===== config.mk =====
export PLATFORM = ihp-sg13g2
export DESIGN_NAME = ssd_capture
export DESIGN_NICKNAME = d
export VERILOG_FILES = /design/src/rtl/ssd_pkg.sv /design/src/rtl/ssd_sync2.sv /design/src/rtl/ssd_capture.sv
export SDC_FILE = /design/constraint.sdc
export NUM_CORES = 1
export LEC_CHECK = 0
export ABC_CLOCK_PERIOD_IN_PS = 6280
export BUFFER_PORTS_ARGS = -buffer_cell sg13g2_buf_2
export CORE_MARGIN = 20
export CORE_UTILIZATION = 60
export CTS_CLUSTER_SIZE = 6
export DETAILED_ROUTE_END_ITERATION = 6
export GPL_TIMING_DRIVEN = 0
export PLACE_DENSITY = 0.94
export SLEW_MARGIN = 20
export SYNTH_ARGS = -nofsm -noshare
export SYNTH_HDL_FRONTEND = slang
export SYNTH_HIERARCHICAL = 1
export SYNTH_SLANG_ARGS = --single-unit

===== constraint.sdc =====
create_clock -name clk -period 6.28 [get_ports clk]
set_input_delay 0.942 -clock clk [delete_from_list [all_inputs] [get_ports clk]]
set_output_delay 0.942 -clock clk [all_outputs]
set_load 0.01 [all_outputs]

===== src/rtl/ssd_pkg.sv =====
// Shared seven-segment pattern table (active-low, bit0=a .. bit6=g) and decoder.
// The encoder and ssd_capture both use these constants, so one table governs both directions.
package ssd_pkg;

  localparam logic [6:0] SSD_0     = 7'h40;
  localparam logic [6:0] SSD_1     = 7'h79;
  localparam logic [6:0] SSD_2     = 7'h24;
  localparam logic [6:0] SSD_3     = 7'h30;
  localparam logic [6:0] SSD_4     = 7'h19;
  localparam logic [6:0] SSD_5     = 7'h12;
  localparam logic [6:0] SSD_6     = 7'h02;
  localparam logic [6:0] SSD_7     = 7'h78;
  localparam logic [6:0] SSD_8     = 7'h00;
  localparam logic [6:0] SSD_9     = 7'h10;
  localparam logic [6:0] SSD_A     = 7'h08;
  localparam logic [6:0] SSD_B     = 7'h03;
  localparam logic [6:0] SSD_C     = 7'h46;
  localparam logic [6:0] SSD_D     = 7'h21;
  localparam logic [6:0] SSD_E     = 7'h06;
  localparam logic [6:0] SSD_F     = 7'h0E;
  localparam logic [6:0] SSD_BLANK = 7'h7F;

  typedef enum logic {SETTLE, HOLD} cap_state_t;

  // Returns {err, blank, nibble}; blank and undecodable patterns both report nibble 0.
  function automatic logic [5:0] ssd_decode(input logic [6:0] seg_n);
    logic [5:0] r;
    r = 6'b10_0000;
    case (seg_n)
      SSD_0:     r = 6'h00;
      SSD_1:     r = 6'h01;
      SSD_2:     r = 6'h02;
      SSD_3:     r = 6'h03;
      SSD_4:     r = 6'h04;
      SSD_5:     r = 6'h05;
      SSD_6:     r = 6'h06;
      SSD_7:     r = 6'h07;
      SSD_8:     r = 6'h08;
      SSD_9:     r = 6'h09;
      SSD_A:     r = 6'h0A;
      SSD_B:     r = 6'h0B;
      SSD_C:     r = 6'h0C;
      SSD_D:     r = 6'h0D;
      SSD_E:     r = 6'h0E;
      SSD_F:     r = 6'h0F;
      SSD_BLANK: r = 6'b01_0000;
      default:   r = 6'b10_0000;
    endcase
    return r;
  endfunction

endpackage


===== src/rtl/ssd_sync2.sv =====
// Parameterized-width two-flop synchronizer; both stages reset to RESET_VAL.
module ssd_sync2 #(
  parameter int              WIDTH     = 1,
  parameter logic [WIDTH-1:0] RESET_VAL = '1
) (
  input  logic             clk,
  input  logic             rst_n,
  input  logic [WIDTH-1:0] d,
  output logic [WIDTH-1:0] q
);

  logic [WIDTH-1:0] meta;

  always_ff @(posedge clk or negedge rst_n) begin
    if (!rst_n) begin
      meta <= RESET_VAL;
      q    <= RESET_VAL;
    end else begin
      meta <= d;
      q    <= meta;
    end
  end

endmodule


===== src/rtl/ssd_capture.sv =====
// Watches a multiplexed 4-digit seven-segment bus, captures each settled digit
// and delivers the reassembled 16-bit value once all four digits have been seen.
module ssd_capture
  import ssd_pkg::*;
#(
  parameter int STABLE_CYC  = 8,
  parameter int TIMEOUT_CYC = 65535
) (
  input  logic        clk,
  input  logic        rst_n,
  input  logic [3:0]  an_n,
  input  logic [6:0]  seg_n,
  output logic [15:0] value,
  output logic        value_valid,
  output logic        seg_err,
  output logic [3:0]  blank_mask,
  output logic        stale
);

  localparam int              TW       = $clog2(TIMEOUT_CYC + 1);
  localparam logic [7:0]      STAB_MAX = 8'(STABLE_CYC - 1);
  localparam logic [TW-1:0]   TO_MAX   = TW'(TIMEOUT_CYC);

  logic [1:0]    rst_ff;
  logic          rst_sync_n;
  logic [3:0]    an_s, an_prev;
  logic [6:0]    seg_s, seg_prev;
  logic          same;
  logic          sel_valid;
  logic [1:0]    sel;
  logic [5:0]    dec;
  cap_state_t    state, state_next;
  logic [7:0]    stab_cnt, stab_next;
  logic          capture;
  logic [3:0]    seen;
  logic          complete;
  logic [15:0]   slot_val;
  logic [3:0]    slot_blank, slot_err;
  logic [TW-1:0] to_cnt;

  // Reset asserts immediately but releases on a clock edge.
  always_ff @(posedge clk or negedge rst_n) begin
    if (!rst_n) rst_ff <= 2'b00;
    else        rst_ff <= {rst_ff[0], 1'b1};
  end
  assign rst_sync_n = rst_ff[1];

  ssd_sync2 #(.WIDTH(4), .RESET_VAL(4'hF)) u_sync_an (
    .clk  (clk),
    .rst_n(rst_sync_n),
    .d    (an_n),
    .q    (an_s)
  );

  ssd_sync2 #(.WIDTH(7), .RESET_VAL(7'h7F)) u_sync_seg (
    .clk  (clk),
    .rst_n(rst_sync_n),
    .d    (seg_n),
    .q    (seg_s)
  );

  assign same     = ({an_s, seg_s} == {an_prev, seg_prev});
  assign dec      = ssd_decode(seg_s);
  assign complete = (seen == 4'hF);
  assign stale    = (to_cnt == TO_MAX);

  // Only a single low anode identifies a digit; anything else is never captured.
  always_comb begin
    sel_valid = 1'b1;
    sel       = 2'd0;
    case (an_s)
      4'b1110: sel = 2'd0;
      4'b1101: sel = 2'd1;
      4'b1011: sel = 2'd2;
      4'b0111: sel = 2'd3;
      default: sel_valid = 1'b0;
    endcase
  end

  always_ff @(posedge clk or negedge rst_sync_n) begin
    if (!rst_sync_n) begin
      state    <= SETTLE;
      stab_cnt <= 8'd0;
      an_prev  <= 4'hF;
      seg_prev <= 7'h7F;
    end else begin
      state    <= state_next;
      stab_cnt <= stab_next;
      an_prev  <= an_s;
      seg_prev <= seg_s;
    end
  end

  always_comb begin
    state_next = state;
    stab_next  = stab_cnt;
    capture    = 1'b0;
    case (state)
      SETTLE: begin
        if (!same) begin
          stab_next = 8'd0;
        end else if (stab_cnt < STAB_MAX) begin
          stab_next = stab_cnt + 8'd1;
        end else if (sel_valid) begin
          capture    = 1'b1;
          state_next = HOLD;
        end
      end
      HOLD: begin
        if (!same) begin
          state_next = SETTLE;
          stab_next  = 8'd0;
        end
      end
      default: state_next = SETTLE;
    endcase
  end

  // A capture landing on the completion cycle belongs to the next frame;
  // the delivered frame reads the slot contents from before that edge.
  always_ff @(posedge clk or negedge rst_sync_n) begin
    if (!rst_sync_n) begin
      seen        <= 4'h0;
      slot_val    <= 16'h0;
      slot_blank  <= 4'h0;
      slot_err    <= 4'h0;
      value       <= 16'h0;
      value_valid <= 1'b0;
      seg_err     <= 1'b0;
      blank_mask  <= 4'h0;
      to_cnt      <= '0;
    end else begin
      seen <= (complete ? 4'h0 : seen) | (capture ? (4'b0001 << sel) : 4'h0);
      if (capture) begin
        slot_val[{sel, 2'b00} +: 4] <= dec[3:0];
        slot_blank[sel]             <= dec[4];
        slot_err[sel]               <= dec[5];
      end
      if (complete) begin
        value       <= slot_val;
        blank_mask  <= slot_blank;
        seg_err     <= |slot_err;
        value_valid <= 1'b1;
        to_cnt      <= '0;
      end else begin
        value_valid <= 1'b0;
        if (to_cnt != TO_MAX) to_cnt <= to_cnt + TW'(1);
      end
    end
  end

endmodule


# Yosys cells after proc, flatten, opt, wreduce, memory -nomap -nowiden
# Cells that the tools add are included.
totals:
  reg_bits: 110
  output_inout_bits: 23
  word_cells: 84
classes:
  addsub: 3
  order_cmp: 3
  eq_ne: 26
  shift: 3
  n_mux: 23
  bitwise: 2
  reduce_logical: 6
ops:
  columns: ["op", "count"]
  rows:
  - ["case mux 6 bit (17 select lines)", 1]
  - ["equality test 7 bit, second input constant", 5]
  - ["two-way mux 16 bit", 2]
  - ["two-way mux 8 bit", 3]
  - ["equality test 7 x 5 -> 1 bit, second input constant", 3]
  - ["equality test 7 x 6 -> 1 bit, second input constant", 3]
  - ["adder 16 x 1 -> 16 bit, second input constant", 1]
  - ["bitwise mux 16 bit", 1]
  - ["equality test 16 bit, second input constant", 1]
  - ["equality test 4 bit, second input constant", 4]
  - ["inequality test 16 bit, second input constant", 1]
  - ["case mux 8 bit (2 select lines)", 1]
  - ["variable shift 4 x 6 -> 16 bit, first input constant", 1]
  - ["variable part select 4 x 6 -> 16 bit", 1]
  - ["equality test 7 x 2 -> 1 bit, second input constant", 2]
  - ["equality test 7 x 4 -> 1 bit, second input constant", 2]
  - ["equality test 11 bit", 1]
  - ["adder 8 x 1 -> 8 bit, second input constant", 1]
  - ["bitwise mux 4 bit", 2]
  - ["< comparator 8 x 3 -> 1 bit, second input constant", 1]
  - ["two-way mux 1 bit", 8]
  - ["two-way mux 4 bit", 2]
  - ["OR reduction 4 bit", 2]
  - ["equality test 7 x 3 -> 1 bit, second input constant", 1]
  - ["16 further kinds", 16]

# Depth between registers and ports, before layout
# Gate-level depths: netlist of run 1.
depth:
  word_depth: 9
  depth_mapped: 9
  depth_no_buf: 6

# Cells and area by module
# The synthesis of run 1 kept the hierarchy.
modules_own_cells:
  columns: ["module", "n_inst", "cells_each", "area_each_um2", "seq_area_each_um2"]
  rows:
  - ["ssd_capture", 1, 343, 7179.5, 4311.0]
  - ["ssd_sync2 (u_sync_seg)", 1, 28, 787.4, 685.8]
  - ["ssd_sync2 (u_sync_an)", 1, 16, 450.0, 391.9]

# Least setup slack after synthesis of run 1
# Ideal clock, no wire load.
synth_timing:
  kind: "flip-flop to output port"
  startpoint: "register to_cnt[1]"
  endpoint: "output port stale"
  t_arrival_ns: 0.851
  required_time_ns: 5.338
  setup_slack_ns: 4.487
  path_stages_with_launch: 6
  path_buffers: 2
  path_cell_list: "dfrbpq_1 -> and4_1 -> buf_1 -> and4_1 -> and2_1 -> buf_2"
synth_between:
  elab_chain_len: 1
synth_lines:
  columns: ["item", "line", "source"]
  rows:
  - ["from (decl)", "ssd_capture.sv:39", "logic [TW-1:0] to_cnt;"]
  - ["from (signal assigned)", "ssd_capture.sv:147", "if (to_cnt != TO_MAX) to_cnt <= to_cnt + TW'(1);"]
  - ["equality test 16 bit", "ssd_capture.sv:65", "assign stale = (to_cnt == TO_MAX);"]
  - ["to (decl)", "ssd_capture.sv:17", "output logic stale"]
# No other way between the ends.

# Worst setup path in the final report of run 1
# Ends and elaborated chain as after synthesis.

==> impl_metrics.json, run 1 <==
{
  "syn-cell-area_um2": 8420,
  "fin_skew_ns": 0.00231,
  "fp.coreArea_um2": 13400,
  "slowest_delay_ns": 0.24,
  "finalWorstSetupSlack_ns": 3.77,
  "synth_most_common_cell": "dfrbpq_1",
  "grt_first_pass_wirelength_um": 19200,
  "clk_pin_slew_ns": 0.04,
  "syn_to_final_growth_pct": 11.2,
  "hp-class": "reg -> reg",
  "yosysTopAreaCell": "dfrbpq_1",
  "fin_crit_sh_pct": 40.0,
  "grt_pass1_vias": 3123,
  "fillCellCount": 565,
  "h-tree-depth": 4,
  "viasPerCell": 6.27,
  "synth_fp_nets": 400,
  "io_buffers": 35,
  "finalHoldViolations": 0,
  "worst_pin_slew_ns": 0.538,
  "slowest_stage": "dfrbpq_1",
  "cts-root-buf": "buf_4",
  "dr.pass1.iters": 4,
  "setup_viol": 0,
  "fin_cells": 472,
  "period_needed_ns": 2.51,
  "grt_antenna_before_repair": 0,
  "cp.required_ns": 5.34,
  "start_util_pct": 62.9,
  "crit_path_max_fanout": 8,
  "tns_ns": 0,
  "crit_arrival_ns": 1.57,
  "grt_max_degree": 17,
  "drtAntennaViolNets": 0,
  "slew_violations": 0,
  "ios": 36,
  "fmax_mhz": 398,
  "cp_top_family": "simple AND/OR/NAND/NOR gates",
  "dp_slack_ns": 4.14,
  "drt_wl_total_um": 11700,
  "clk_latency_ns": 0.33,
  "gr-usage-metal2_pct": 16.8,
  "p_leak_nw": 318,
  "cts.sinks": 110,
  "dieHeight_um": 158,
  "grt.busiest_layer": "Metal2",
  "synth_area_per_cell_um2": 21.7,
  "yosysWarnings": 5,
  "nets": 485,
  "dp_hpwl_um": 8880,
  "path_cells": "and4_1, buf_1, and4_1, and2_1, buf_2, buf_1, buf_2",
  "gr-total-overflow": 0,
  "slew_headroom_pct": 78.6,
  "cts_hold_buf": 0,
  "endpoint_kind": "output port",
  "ir_drop_v": 0.00137,
  "drive_gt1_share_pct": 18.9,
  "routabilityCongestion": 0.506,
  "rsz0062_at_grt": "no",
  "cap_viol_max_count": 0,
  "status": "finished, violations left",
  "vias": 2959,
  "power.total_w": 0.00133,
  "antenna_cells": 0,
  "wl_per_cell_um": 24.9,
  "nWellTaps": 0,
  "dieArea_um2": 25100,
  "utilization_pct": 69.9,
  "placed_cells": 453,
  "seq_area_frac_synth_pct": 64.0,
  "drv_fanout": 1,
  "path_class": "reg -> out",
  "pwr_density_cell_nw_per_um2": 142,
  "synth_area_leaders": "dfrbpq_1 64%, mux2_1 9.5%, a21oi_1 2.3%",
  "synth-seq-cells": 110,
  "drcViolationCount": 0,
  "placementRows": 30,
  "syn_inst": 387,
  "ctsResizeCount": 0,
  "startpoint_type": "register",
  "critPathBufInv": 4,
  "netlist.area_leader.share_pct": 64.0,
  "die_x_um": 158,
  "synth_cell_types": 35,
  "synthTopCellsByCount": "110 x dfrbpq_1, 44 x mux2_1, 22 x inv_2",
  "drt_iter0_drc": 141,
  "clk_path_buf_depth": 2,
  "synth_top_flop_cell": "dfrbpq_1",
  "numCtsBuffers": 17,
  "cts_setup_buffers": 0,
  "cts_tree": "built",
  "track_usage_pct": 6.52,
  "grt_util_metal3_pct": 9.81,
  "use_metal4_pct": 0.359,
  "violations": "fanout limit"
}
routing by layer:
| layer | part of all wire [%] | vias to the layer above | routed length (um) |
|---|---|---|---|
| Metal2 | 52 | 1288 | 6140 |
| Metal4 | 4.7 | 2 | 552 |
| Metal3 | 43 | 101 | 5030 |
| Metal1 | - | 1568 | - |
| Metal5 | 0.034 | - | 4 |
flip-flops by register name, indices dropped and copies added, names as in the netlist, 7 cells and up:
signal / count
stab_cnt: 8
u_sync_seg/q: 7
u_sync_seg/meta: 7
slot_val: 16
value: 16
seg_prev: 7
to_cnt: 16
stage by stage:
step	cell area (um2)	hold slack (ns)
finish	9360	0.192
global route	9360	0.194
CTS	9360	0.191
detailed placement	8960	0.184
global placement	8730	0.184
floorplan	8420	0.184
worst reg2reg max path, delay by kind of cell, from the launching register on:
kind / cells / stage delay [ns]
buffers and inverters: 6 / 0.69
flip-flops: 1 / 0.17
multiplexers: 1 / 0.14
AND/OR/NAND/NOR: 3 / 0.48
XOR/XNOR: 1 / 0.15
logic make-up (layout without fill, tap and decap cells):
family                 after synthesis  count (layout)  synth area share (%)
other                                1               1                0.0862
XOR/XNOR                            18              18                  3.10
AO/OA/AOI/OAI                       46              46                  5.22
flip-flops                         110             110                  64.0
buffers and inverters               58             143                  5.67
AND/OR/NAND/NOR                    110             110                  12.4
multiplexers                        44              44                  9.48
cells in the final DEF (no fill, tap or decap), types with 13 or more instances in the layout:
| master | count |
|---|---|
| a21oi_1 | 21 |
| and2_1 | 15 |
| buf_1 | 37 |
| buf_2 | 42 |
| buf_8 | 18 |
| dfrbpq_1 | 110 |
| inv_1 | 21 |
| inv_2 | 22 |
| mux2_1 | 44 |
| nand2_1 | 13 |
| nor2_1 | 20 |
| o21ai_1 | 20 |
| xor2_1 | 13 |
final cells by class:
class	instances	area, um2	area share [%]
Buffer	17	214	2.29
Clock buffer	17	392	4.19
Clock inverter	2	10.9	0.116
Inverter	41	263	2.81
Multi-Input combinational cell	218	2540	27.2
Sequential cell	110	5390	57.6
Tie cell	1	7.26	0.0775
Timing Repair Buffer	66	543	5.79
final timing paths:
kind / cells past startpoint / start / to / slack (ns)
setup / recovery: 7 / to_cnt[1]$_DFFE_PN0P_ / stale / 3.77
hold / removal: 0 / u_sync_seg/meta[1]$_DFF_PN1_ / u_sync_seg/q[1]$_DFF_PN1_ / 0.19
setup reg to reg: 11 / u_sync_seg/q[2]$_DFF_PN1_ / slot_blank[3]$_DFFE_PN0P_ / 4.52
hold reg to reg: 0 / u_sync_seg/meta[1]$_DFF_PN1_ / u_sync_seg/q[1]$_DFF_PN1_ / 0.19
max in group asynchronous: 4 / rst_ff[1]$_DFF_PN0_ / value[0]$_DFFE_PN0P_ / 5.23
min in group asynchronous: 2 / rst_ff[1]$_DFF_PN0_ / u_sync_seg/q[5]$_DFF_PN1_ / 0.53
power breakdown:
| group | total, W | switching, W | internal [W] |
|---|---|---|---|
| clock | 0.000343 | 0.000150 | 0.000193 |
| combinational | 0.0000386 | 0.0000246 | 0.0000139 |
| sequential | 0.000950 | 0.00000207 | 0.000948 |
Note: power is estimated with default switching activity, not from simulation.
==> run 2: changes to the inputs <==
--- a/config.mk
+++ b/config.mk
@@ -5,14 +5,14 @@
 export SDC_FILE = /design/constraint.sdc
 export NUM_CORES = 1
 export LEC_CHECK = 0
-export ABC_CLOCK_PERIOD_IN_PS = 6280
+export ABC_CLOCK_PERIOD_IN_PS = 2500
 export BUFFER_PORTS_ARGS = -buffer_cell sg13g2_buf_2
 export CORE_MARGIN = 20
-export CORE_UTILIZATION = 60
+export CORE_UTILIZATION = 58
 export CTS_CLUSTER_SIZE = 6
 export DETAILED_ROUTE_END_ITERATION = 6
 export GPL_TIMING_DRIVEN = 0
-export PLACE_DENSITY = 0.94
+export PLACE_DENSITY = 0.92
 export SLEW_MARGIN = 20
 export SYNTH_ARGS = -nofsm -noshare
 export SYNTH_HDL_FRONTEND = slang
==> constraint.sdc (replaced) <==
create_clock -name clk -period 2.5 [get_ports clk]
set_input_delay 0.375 -clock clk [delete_from_list [all_inputs] [get_ports clk]]
set_output_delay 0.375 -clock clk [all_outputs]
set_load 0.01 [all_outputs]
==> run 2 against run 1 <==
The run still ends with fanout limit unresolved. Final cell count is 0.21% lower. Combinational power is 150% higher. Sequential cell count stayed put. Clock skew is 0.00051 ns higher. Register-to-register slack worse by 3.8 ns. Design area hardly changed. Hold slack worse by 0.051 ns. Critical path depth stayed put. Utilization is 3.4 points lower. Critical endpoint unchanged. Largest cell class unchanged.
==> impl_metrics.json, run 2 (synthesis gave the netlist of run 1 again) <==
{
  "status": "finished, violations left",
  "violations": "fanout limit",
  "cp.required_ns": 2.12,
  "fp.coreArea_um2": 14100,
  "cts_tree": "built",
  "drive_gt1_share_pct": 18.9,
  "holdPathStages": 2,
  "setup_viol": 0,
  "utilization_pct": 66.5,
  "swShare_pct": 13.6,
  "final_common_cell": "dfrbpq_1",
  "startpoint_type": "register",
  "hp-class": "in -> reg",
  "syn_to_final_growth_pct": 11.1,
  "p_sw_w": 0.000456,
  "pwr-share-clk_pct": 26.1,
  "cts.sinks": 110,
  "numCtsBuffers": 17,
  "clk_pin_slew_ns": 0.04,
  "mostFrequentLayoutCells": "110 x dfrbpq_1, 44 x mux2_1, 42 x buf_2",
  "grt_max_degree": 17,
  "drtAntennaViolNets": 0,
  "combPwrFrac_pct": 2.9,
  "reg2reg_depth": 11,
  "io_buffers": 35,
  "ios": 36,
  "track_usage_pct": 6.71,
  "seqPwrFrac_pct": 71.1,
  "power.total_w": 0.00336,
  "cap_viol_max_count": 0,
  "fmax_mhz": 524,
  "cts-root-buf": "buf_4",
  "dieHeight_um": 160,
  "slew_violations": 0,
  "dp_hpwl_um": 9230,
  "reg.largest.list": "slot_val (16), to_cnt (16), value (16)",
  "crit_path_max_fanout": 8,
  "rsz0062_at_grt": "no",
  "vias": 3044,
  "endpoint_kind": "output port",
  "clk_latency_ns": 0.34,
  "worst_pin_slew_ns": 0.474,
  "clk_path_buf_depth": 2,
  "gr-total-overflow": 0,
  "nets": 484,
  "drcViolationCount": 0,
  "ir_drop_v": 0.00466,
  "cts_setup_buffers": 0,
  "grt_antenna_before_repair": 0,
  "slew_headroom_pct": 81.1,
  "wl_per_cell_um": 25.7,
  "p_leak_nw": 359,
  "pwr_density_cell_nw_per_um2": 359,
  "ctsResizeCount": 0,
  "nWellTaps": 0,
  "grt_pass1_vias": 3153,
  "placementRows": 31,
  "grt_first_pass_wirelength_um": 20000,
  "cts_hold_buf": 0,
  "fin_cells": 471,
  "drt_iter0_drc": 222,
  "fin_skew_ns": 0.00282,
  "dieArea_um2": 25700,
  "p_int_w": 0.00290,
  "drv_fanout": 1,
  "h-tree-depth": 4,
  "whs_ns": 0.141,
  "crit_arrival_ns": 1.53,
  "routabilityCongestion": 0.489,
  "path_class": "reg -> out",
  "placed_cells": 452,
  "die_x_um": 160,
  "fin_crit_sh_pct": 76.4,
  "start_util_pct": 59.9,
  "viasPerCell": 6.46,
  "period_needed_ns": 1.91,
  "antenna_cells": 0,
  "dr.pass1.iters": 4,
  "fillCellCount": 621,
  "finalHoldViolations": 0,
  "drt_wl_total_um": 12100
}
==> run 2: cell types whose count changed in the layout (fill, tap and decap cells not counted) <==
cell   before  now
buf_1      37   36
==> run 2: area by class of cell <==
cell class	count	area, um2	share of cell area, %
Sequential cell	110	5390	57.6
Multi-Input combinational cell	218	2540	27.2
Timing Repair Buffer	65	535	5.72
Clock buffer	17	392	4.19
Inverter	41	263	2.81
Buffer	17	214	2.29
Clock inverter	2	10.9	0.116
Tie cell	1	7.26	0.0776
==> run 2: power groups by stage <==
stage / Sequential [W] / Combinational [W] / Clock (W)
finish: 0.00239 / 0.0000961 / 0.000875
global route: 0.00238 / 0.000105 / 0.000954
CTS: 0.00238 / 0.0000959 / 0.000894
detailed placement: 0.00241 / 0.0000954 / 0
global placement: 0.00244 / 0.0000622 / 0
floorplan: 0.00243 / 0.0000476 / 0
==> run 2: metrics by stage <==
stage                     setup slack (ns)  TNS, ns  area [um2]
after floorplan                      0.297        0        8420
final                                0.590        0        9360
after CTS                            0.572        0        9360
after detailed placement             0.725        0        8950
after global placement              -0.212   -21.13        8730
after global routing                 0.445        0        9360
==> run 2: path summary, 6_finish.rpt <==
check                                              end                          from  slack [ns]
setup / recovery                                 stale         to_cnt[1]$_DFFE_PN0P_        0.59
setup reg to reg              slot_val[14]$_DFFE_PN0P_     u_sync_seg/q[2]$_DFF_PN1_        0.70
min in group asynchronous          rst_ff[1]$_DFF_PN0_                         rst_n        0.21
hold / removal             u_sync_an/meta[3]$_DFF_PN1_                       an_n[3]        0.14
hold reg to reg              u_sync_seg/q[4]$_DFF_PN1_  u_sync_seg/meta[4]$_DFF_PN1_        0.19
max in group asynchronous    slot_blank[2]$_DFFE_PN0P_           rst_ff[1]$_DFF_PN0_        1.45
==> run 2: routing by layer <==
layer   GRT usage, %  vias to the layer above  routed length, um
Metal4        0.0176                        7                592
Metal3          9.93                      127               5030
Metal5             0                        -                 28
Metal1             -                     1561                  -
Metal2          17.9                     1349               6460
==> run 2: worst max-delay path, cell delays in order (launching register included) <==
cell	delay (ns)
dfrbpq_1	0.22
and4_1	0.16
buf_1	0.15
and4_1	0.22
and2_1	0.11
buf_2	0.08
buf_1	0.14
buf_2	0.12
==> run 3: changes to the inputs <==
--- a/config.mk
+++ b/config.mk
@@ -5,14 +5,14 @@
 export SDC_FILE = /design/constraint.sdc
 export NUM_CORES = 1
 export LEC_CHECK = 0
-export ABC_CLOCK_PERIOD_IN_PS = 2500
+export ABC_CLOCK_PERIOD_IN_PS = 1600
 export BUFFER_PORTS_ARGS = -buffer_cell sg13g2_buf_2
 export CORE_MARGIN = 20
-export CORE_UTILIZATION = 58
+export CORE_UTILIZATION = 53
 export CTS_CLUSTER_SIZE = 6
 export DETAILED_ROUTE_END_ITERATION = 6
 export GPL_TIMING_DRIVEN = 0
-export PLACE_DENSITY = 0.92
+export PLACE_DENSITY = 0.89
 export SLEW_MARGIN = 20
 export SYNTH_ARGS = -nofsm -noshare
 export SYNTH_HDL_FRONTEND = slang
==> constraint.sdc (replaced) <==
create_clock -name clk -period 1.6 [get_ports clk]
set_input_delay 0.24 -clock clk [delete_from_list [all_inputs] [get_ports clk]]
set_output_delay 0.24 -clock clk [all_outputs]
set_load 0.01 [all_outputs]
==> run 3 against run 2 <==
The flow still finishes with violations (fanout limit). Wire length increased by 2.9%. Combinational power increased by 78%. Sequential cell count unchanged. Clock skew increased by 0.0011 ns. First-iteration DRC count decreased by 27%. Hold slack got worse by 0.069 ns. Highest routed layer unchanged. Critical path depth increased by 4. Critical path type is now reg -> reg. Largest cell class unchanged. Largest power group unchanged. Die area increased by 7.0%. Global-route usage decreased by 0.63 points. Utilization decreased by 2.2 points. Register-to-register slack got worse by 0.67 ns.
==> impl_metrics.json, run 3 (synthesis gave the netlist of run 1 again) <==
{
  "status": "finished, violations left",
  "violations": "fanout limit",
  "placementRows": 32,
  "mostFrequentLayoutCells": "104 x dfrbpq_1, 52 x buf_1, 44 x mux2_1",
  "gr-total-overflow": 0,
  "drcViolationCount": 0,
  "slew_headroom_pct": 87.2,
  "period_needed_ns": 1.57,
  "reg.largest.list": "slot_val (16), to_cnt (16), value (16)",
  "cp.required_ns": 1.82,
  "finalWorstSetupSlack_ns": 0.0346,
  "antenna_cells": 0,
  "crit_arrival_ns": 1.78,
  "die_x_um": 166,
  "io_buffers": 35,
  "h-tree-depth": 4,
  "cts-root-buf": "buf_4",
  "wl_per_cell_um": 24.8,
  "track_usage_pct": 6.08,
  "drv_fanout": 1,
  "setup_viol": 0,
  "slowest_delay_ns": 0.17,
  "drt_iter0_drc": 161,
  "drive_gt1_share_pct": 20.3,
  "drtAntennaViolNets": 0,
  "viasPerCell": 6.37,
  "clk_pin_slew_ns": 0.04,
  "finalHoldViolations": 0,
  "final_cell_area_um2": 9780,
  "grt_pass1_vias": 3184,
  "p_leak_nw": 414,
  "fin_skew_ns": 0.00393,
  "r2r_setup_slack_ns": 0.03,
  "ios": 36,
  "fp.coreArea_um2": 15200,
  "r2r_start": "u_sync_seg/q[6]$_DFF_PN1_",
  "reg2reg_depth": 11,
  "grt_antenna_before_repair": 0,
  "slowest_stage": "dfrbpq_1",
  "place_area_um2": 8960,
  "start_util_pct": 55.3,
  "cap_viol_max_count": 0,
  "path_cells": "inv_2, buf_8, buf_2, xor2_1, nand4_1, nor3_2, buf_8, buf_8, nand3_1, buf_8, mux2_1",
  "ir_drop_v": 0.00938,
  "slew_violations": 0,
  "nets": 502,
  "cts_tree": "built",
  "worst_pin_slew_ns": 0.322,
  "path_class": "reg -> reg",
  "cts.sinks": 110,
  "dr.pass1.iters": 4,
  "fmax_mhz": 639,
  "routabilityCongestion": 0.501,
  "whs_ns": 0.0720,
  "dieHeight_um": 166,
  "cp_common_cell": "buf_8",
  "drt_wl_total_um": 12500,
  "utilization_pct": 64.3,
  "crit_path_start": "u_sync_seg/q[6]$_DFF_PN1_",
  "fin_crit_sh_pct": 97.8,
  "syn_to_final_growth_pct": 16.2,
  "r2r-end": "slot_blank[3]$_DFFE_PN0P_",
  "clk_latency_ns": 0.34,
  "hp-class": "in -> async",
  "critPathCapture": "slot_blank[3]$_DFFE_PN0P_",
  "dieArea_um2": 27600,
  "dp_hpwl_um": 9020,
  "vias": 3198,
  "grt_first_pass_wirelength_um": 19800,
  "pwr_density_cell_nw_per_um2": 550,
  "startpoint_type": "register",
  "final_common_cell": "dfrbpq_1",
  "dp_slack_ns": -0.188,
  "nWellTaps": 0,
  "numCtsBuffers": 17,
  "clk_path_buf_depth": 2,
  "grt_max_degree": 17,
  "endpoint_kind": "register",
  "crit_path_max_fanout": 8
}
[run 3: changes by cell type in the layout (fill, tap and decap cells not counted), sizes merged]
cell	previous run	this run
buf	99	119
dlygate4sd3	0	11
[run 3: worst min-delay path by stage]
stage,from,to,slack (ns)
3_3_place_gp,u_sync_seg/meta[6]$_DFF_PN1_,u_sync_seg/q[6]$_DFF_PN1_,0.18
6_report,rst_n,rst_ff[1]$_DFF_PN0_,0.07
5_1_grt,rst_n,rst_ff[1]$_DFF_PN0_,0.04
3_5_place_dp,u_sync_seg/meta[0]$_DFF_PN1_,u_sync_seg/q[0]$_DFF_PN1_,0.18
4_1_cts,rst_n,rst_ff[0]$_DFF_PN0_,0.06
2_1_floorplan,rst_ff[0]$_DFF_PN0_,rst_ff[1]$_DFF_PN0_,0.18
[run 3: through the flow]
stage	TNS, ns	power [W]	std cells
floorplan	0	0.00387	387
CTS	0	0.00542	498
finish	0	0.00538	502
detailed placement	-1.12	0.00392	453
global placement	0	0.00390	422
global route	-0.125	0.00552	502
[run 3: routing by layer]
layer | wire, um | share of wire [%] | track usage (%) | vias up
Metal4 | 686 | 5.5 | 0.0974 | 10
Metal5 | 71 | 0.57 | 0 | -
Metal1 | - | - | - | 1609
Metal3 | 5200 | 42 | 9.23 | 139
Metal2 | 6510 | 52 | 15.8 | 1440
[run 3: cell type report]
type,count,area [um2]
clock buffers,30,486
clock inverters,2,10.9
inverters,41,263
multi-input cells,218,2560
plain buffers,16,232
repair buffers,84,824
tie cells,1,7.26
flip-flops and latches,110,5400
fillers,678,5430
[run 3: power breakdown]
group	switching (W)	total [W]	internal [W]
Combinational	0.0000998	0.000171	0.0000715
Sequential	0.00000850	0.00373	0.00372
Clock	0.000628	0.00148	0.000850
[run 3: worst max-delay path: cells and delay by family (launching register included)]
| family | cells | cell delay [ns] |
|---|---|---|
| buffers and inverters | 6 | 0.54 |
| and+or+nand+nor | 3 | 0.47 |
| DFF | 1 | 0.17 |
| muxes | 1 | 0.14 |
| xor gates and xnor gates | 1 | 0.13 |
[run 3: what timing repair did]
item / 4_1_cts / 5_1_grt
gates resized for setup: 7 / 15
hold buffers: 11 / 0
endpoints found under the hold margin: 11 / 0
pin swaps: 3 / 7
endpoints found under the setup margin: 9 / 28
setup buffers: 3 / 5
